--- src/rtl/pending_encoder_32_pkg.sv ---
// Shared types and sizing for the pending-bit encoder.
package pending_enc_pkg;
  localparam int PENC_WIDTH = 32;
  localparam int PENC_IDX_W = 5;

  typedef enum logic {
    IDLE  = 1'b0,
    DRAIN = 1'b1
  } state_t;
endpackage

--- src/rtl/pending_encoder_32_prio_enc_comb.sv ---
// Combinational priority encoder: index of the lowest (or highest) set bit.
module prio_enc_comb #(
  parameter int WIDTH     = 32,
  parameter int LSB_FIRST = 1,
  parameter int IDX_W     = $clog2(WIDTH)
) (
  input  logic [WIDTH-1:0] vec,
  output logic [IDX_W-1:0] idx,
  output logic             any
);
  assign any = |vec;

  generate
    if (LSB_FIRST != 0) begin : g_lsb
      // Scan downward so the lowest set bit is the last assignment.
      always_comb begin
        idx = '0;
        for (int i = WIDTH-1; i >= 0; i--)
          if (vec[i]) idx = IDX_W'(i);
      end
    end else begin : g_msb
      always_comb begin
        idx = '0;
        for (int i = 0; i < WIDTH; i++)
          if (vec[i]) idx = IDX_W'(i);
      end
    end
  endgenerate
endmodule

--- src/rtl/pending_encoder_32.sv ---
// Sequential 32:5 encoder: serialises each set bit of a loaded vector as an index.
module pending_encoder_32
  import pending_enc_pkg::*;
#(
  parameter int WIDTH     = PENC_WIDTH,
  parameter int IDX_W     = $clog2(WIDTH),
  parameter int LSB_FIRST = 1
) (
  input  logic             clk,
  input  logic             reset,
  input  logic             flush,
  input  logic             load_valid,
  output logic             load_ready,
  input  logic [WIDTH-1:0] load_vec,
  output logic             out_valid,
  input  logic             out_ready,
  output logic [IDX_W-1:0] out_idx,
  output logic             out_last,
  output logic             busy
);
  state_t           state_q, state_d;
  logic [WIDTH-1:0] pending_q, pending_d;
  logic [IDX_W-1:0] enc_idx;
  logic             enc_any;
  logic             drain, single, xfer, load_acc;
  logic [WIDTH-1:0] clr_mask;

  prio_enc_comb #(
    .WIDTH    (WIDTH),
    .LSB_FIRST(LSB_FIRST),
    .IDX_W    (IDX_W)
  ) u_enc (
    .vec(pending_q),
    .idx(enc_idx),
    .any(enc_any)
  );

  assign drain    = (state_q == DRAIN);
  assign single   = ((pending_q & (pending_q - WIDTH'(1))) == '0);
  assign xfer     = out_valid && out_ready;
  assign load_acc = load_valid && load_ready;
  assign clr_mask = WIDTH'(1) << enc_idx;

  always_ff @(posedge clk or negedge reset) begin
    if (!reset) state_q <= IDLE;
    else        state_q <= state_d;
  end

  always_ff @(posedge clk or negedge reset) begin
    if (!reset) pending_q <= '0;
    else        pending_q <= pending_d;
  end

  // Flush dominates; a load can only land in DRAIN on the last transfer, so it
  // simply replaces whatever the transfer would have left behind.
  always_comb begin
    state_d   = state_q;
    pending_d = pending_q;
    if (flush) begin
      state_d   = IDLE;
      pending_d = '0;
    end else if (load_acc && (load_vec != '0)) begin
      state_d   = DRAIN;
      pending_d = load_vec;
    end else if (xfer) begin
      pending_d = pending_q & ~clr_mask;
      if (out_last) state_d = IDLE;
    end
  end

  always_comb begin
    out_valid  = drain;
    busy       = drain;
    out_idx    = drain ? enc_idx : '0;
    out_last   = drain && single;
    load_ready = !reset || (!flush && (!drain || (out_ready && single)));
  end

  // enc_any is only meaningful as a consistency check: DRAIN always holds bits.
  logic unused_any;
  assign unused_any = enc_any;
endmodule

--- config.mk ---
export PLATFORM = ihp-sg13g2
export DESIGN_NAME = pending_encoder_32
export DESIGN_NICKNAME = d
export VERILOG_FILES = /design/src/rtl/pending_encoder_32_pkg.sv /design/src/rtl/pending_encoder_32_prio_enc_comb.sv /design/src/rtl/pending_encoder_32.sv
export SDC_FILE = /design/constraint.sdc
export NUM_CORES = 1
export LEC_CHECK = 0
export BUFFER_PORTS_ARGS = -buffer_cell sg13g2_buf_2
export CAP_MARGIN = 20
export CORE_MARGIN = 35
export CORE_UTILIZATION = 60
export CTS_BUF_LIST = sg13g2_buf_8
export DETAILED_ROUTE_END_ITERATION = 8
export PLACE_DENSITY_LB_ADDON = 0.25
export REMOVE_ABC_BUFFERS = 1
export SYNTH_ARGS = -nofsm -noshare
export SYNTH_HDL_FRONTEND = slang
export SYNTH_HIERARCHICAL = 1
export SYNTH_SLANG_ARGS = --single-unit
--- constraint.sdc ---
create_clock -name clk -period 4.5 [get_ports clk]
set_clock_uncertainty 0.2 [all_clocks]
set_input_delay 0 -clock clk [delete_from_list [all_inputs] [get_ports clk]]
set_output_delay 0 -clock clk [all_outputs]
set_load 0.01 [all_outputs]
==> results.yml <==
synthesis:
  synth.avg_cell_area_um2: 13.1
  yosys_warnings: 4
  netlist_area_um2: 4910
  synthCells: 374
power_and_ir_drop:
  design_power_total_uw: 895
  power_density_nw_per_um2: 144
  vdd_ir_drop_max_mv: 1.48
  cellLeakagePower_nw: 154
setup_path:
  worst_ep_arrival_time_ns: 2.29
  startpoint_type: "register"
  required_ns: 4.35
  cp-end-kind: "register"
  ff2ff_setup_slack_ns: 2.06
  cp_max_fo: 8
  critPathKind: "register to register"
global_route:
  groute.layer.metal4.usage: 0.00661
  grt_util_metal2: 0.176
  grt_antenna_before_repair: 0
  grt_use_total: 0.0710
  grt_start_max_net_pins: 9
  use_metal3: 0.109
  grt-busiest-layer: "Metal2"
  grt_overflow_total: 0
  grt_pass1_wl_mm: 20.9
  grt_pass1_vias: 3178
die:
  ios: 46
  fp-row-count: 23
  fp.dieW_um: 160
  die_h_um: 160
  coreArea_um2: 7850
  dieArea_um2: 25800
  start_util: 0.626
  tap_cells: 0
route:
  vias: 3445
  ant_nets: 0
  wl_per_cell_um: 28.9
  drc: 0
  routed_wl_mm: 14.0
  drt_iter0_drc: 497
  firstDrtPassIters: 5
  routed_via_density: 7.12
job:
  maxCapViolCount: 0
placed_design:
  gp_congestion: 0.525
  dp_hpwl_mm: 9.87
  io_buffers: 45
timing:
  min_period_ns: 2.44
  holdWs_ns: 0.184
  slew_headroom: 0.869
  rsz0062_at_grt: "false"
  max_freq_mhz: 410
  setup_viol: 0
  slew_violations: 0
  final.period_utilization: 0.542
  fin_tns_setup_ns: 0
  drv_fanout: 0
  hold_viol: 0
  tightest_slew_ns: 0.327
clock_network:
  cts.sinks: 33
  postCtsSetupRepairBufs: 0
  worstSkewPairLatency_ns: 0.17
  root_buffer: "buf_8"
  ctsHoldBuffers: 36
  cts_buffers: 9
  clk_pin_slew_worst_paths_ns: 0.03
  cts_resized: 0
  cts_tree: "done"
  clk_path_buf_depth: 2
  htreeDepth: 3
layout:
  nNetsFinal: 516
  syn_to_final_growth_pct: 26.1
  diodes: 0
  regArea_um2: 1620
  drive_above_1_share: 0.124
  nFillCells: 304
  multiInputGateArea_um2: 3040
worst_hold_path:
  hold_class: "input pin to register"
run_status:
  status: "finished, final reports clean"
==> where the power goes <==
group	internal, mW	switching, mW	total, mW
combinational	0.0902	0.126	0.216
clock	0.151	0.0868	0.238
sequential	0.420	0.0207	0.441
==> sequential cells by signal (all words and copies together) (netlist names) <==
signal and flops:
busy 1, pending_q 32
==> per-layer routing <==
metal | vias to the layer above | wire length (um)
Metal1 | 1624 | -
Metal2 | 1578 | 6590
Metal3 | 231 | 5940
Metal4 | 12 | 1370
Metal5 | - | 88
==> layout by cell type, fill, tap and decap left out, drive strengths merged <==
cell and n:
nand2b 8, or4 36, a21o 4, and2 9, or2 8, nand4 6, mux2 1, a21oi 14
nor2b 6, nor4 24, nor3 17, a221oi 1, a22oi 4, or3 2, nand2 48, inv 19
nand3 9, dfrbpq 33, buf 86, nor2 28, dlygate4sd3 36, o21ai 82, and4 3
==> cell type report <==
| type | count | share of cell area |
|---|---|---|
| Timing Repair Buffer | 113 | 0.198 |
| Multi-Input combinational cell | 310 | 0.490 |
| Sequential cell | 33 | 0.261 |
| Inverter | 12 | 0.0105 |
| Clock buffer | 9 | 0.0343 |
| Clock inverter | 7 | 0.00615 |
==> critical path, cell delays in order (launching register included) <==
cell           delay [ns]
dfrbpq_1             0.24
nor4_2               0.23
nand3_1              0.23
nor4_1               0.26
o21ai_1              0.12
nor4_2               0.17
nand3_1              0.15
o21ai_1              0.19
a21oi_1              0.11
dlygate4sd3_1        0.40
==> path summary, 6_finish.rpt <==
check                                       endpoint  cells past startpoint                       from
setup / recovery                    busy$_DFFE_PN0P_                      9   pending_q[1]$_DFFE_PN0P_
hold / removal              pending_q[8]$_DFFE_PN0P_                      4                load_vec[8]
setup reg to reg                    busy$_DFFE_PN0P_                      9   pending_q[1]$_DFFE_PN0P_
hold reg to reg            pending_q[23]$_DFFE_PN0P_                      3  pending_q[23]$_DFFE_PN0P_
max in group asynchronous  pending_q[13]$_DFFE_PN0P_                      5                      reset
min in group asynchronous  pending_q[21]$_DFFE_PN0P_                      2                      reset
==> through the flow <==
stage / utilization / worst slack (ns) / cell area [um^2] / cells
after floorplan: - / 2.26 / 4720 / 355
after global placement: 0.683 / 2.36 / 5360 / 432
after detailed placement: 0.683 / 2.22 / 5360 / 432
after CTS: 0.790 / 2.18 / 6200 / 484
after global routing: 0.790 / 1.96 / 6200 / 484
final: 0.790 / 2.06 / 6200 / 484
Power figures use the tool's default switching activity.
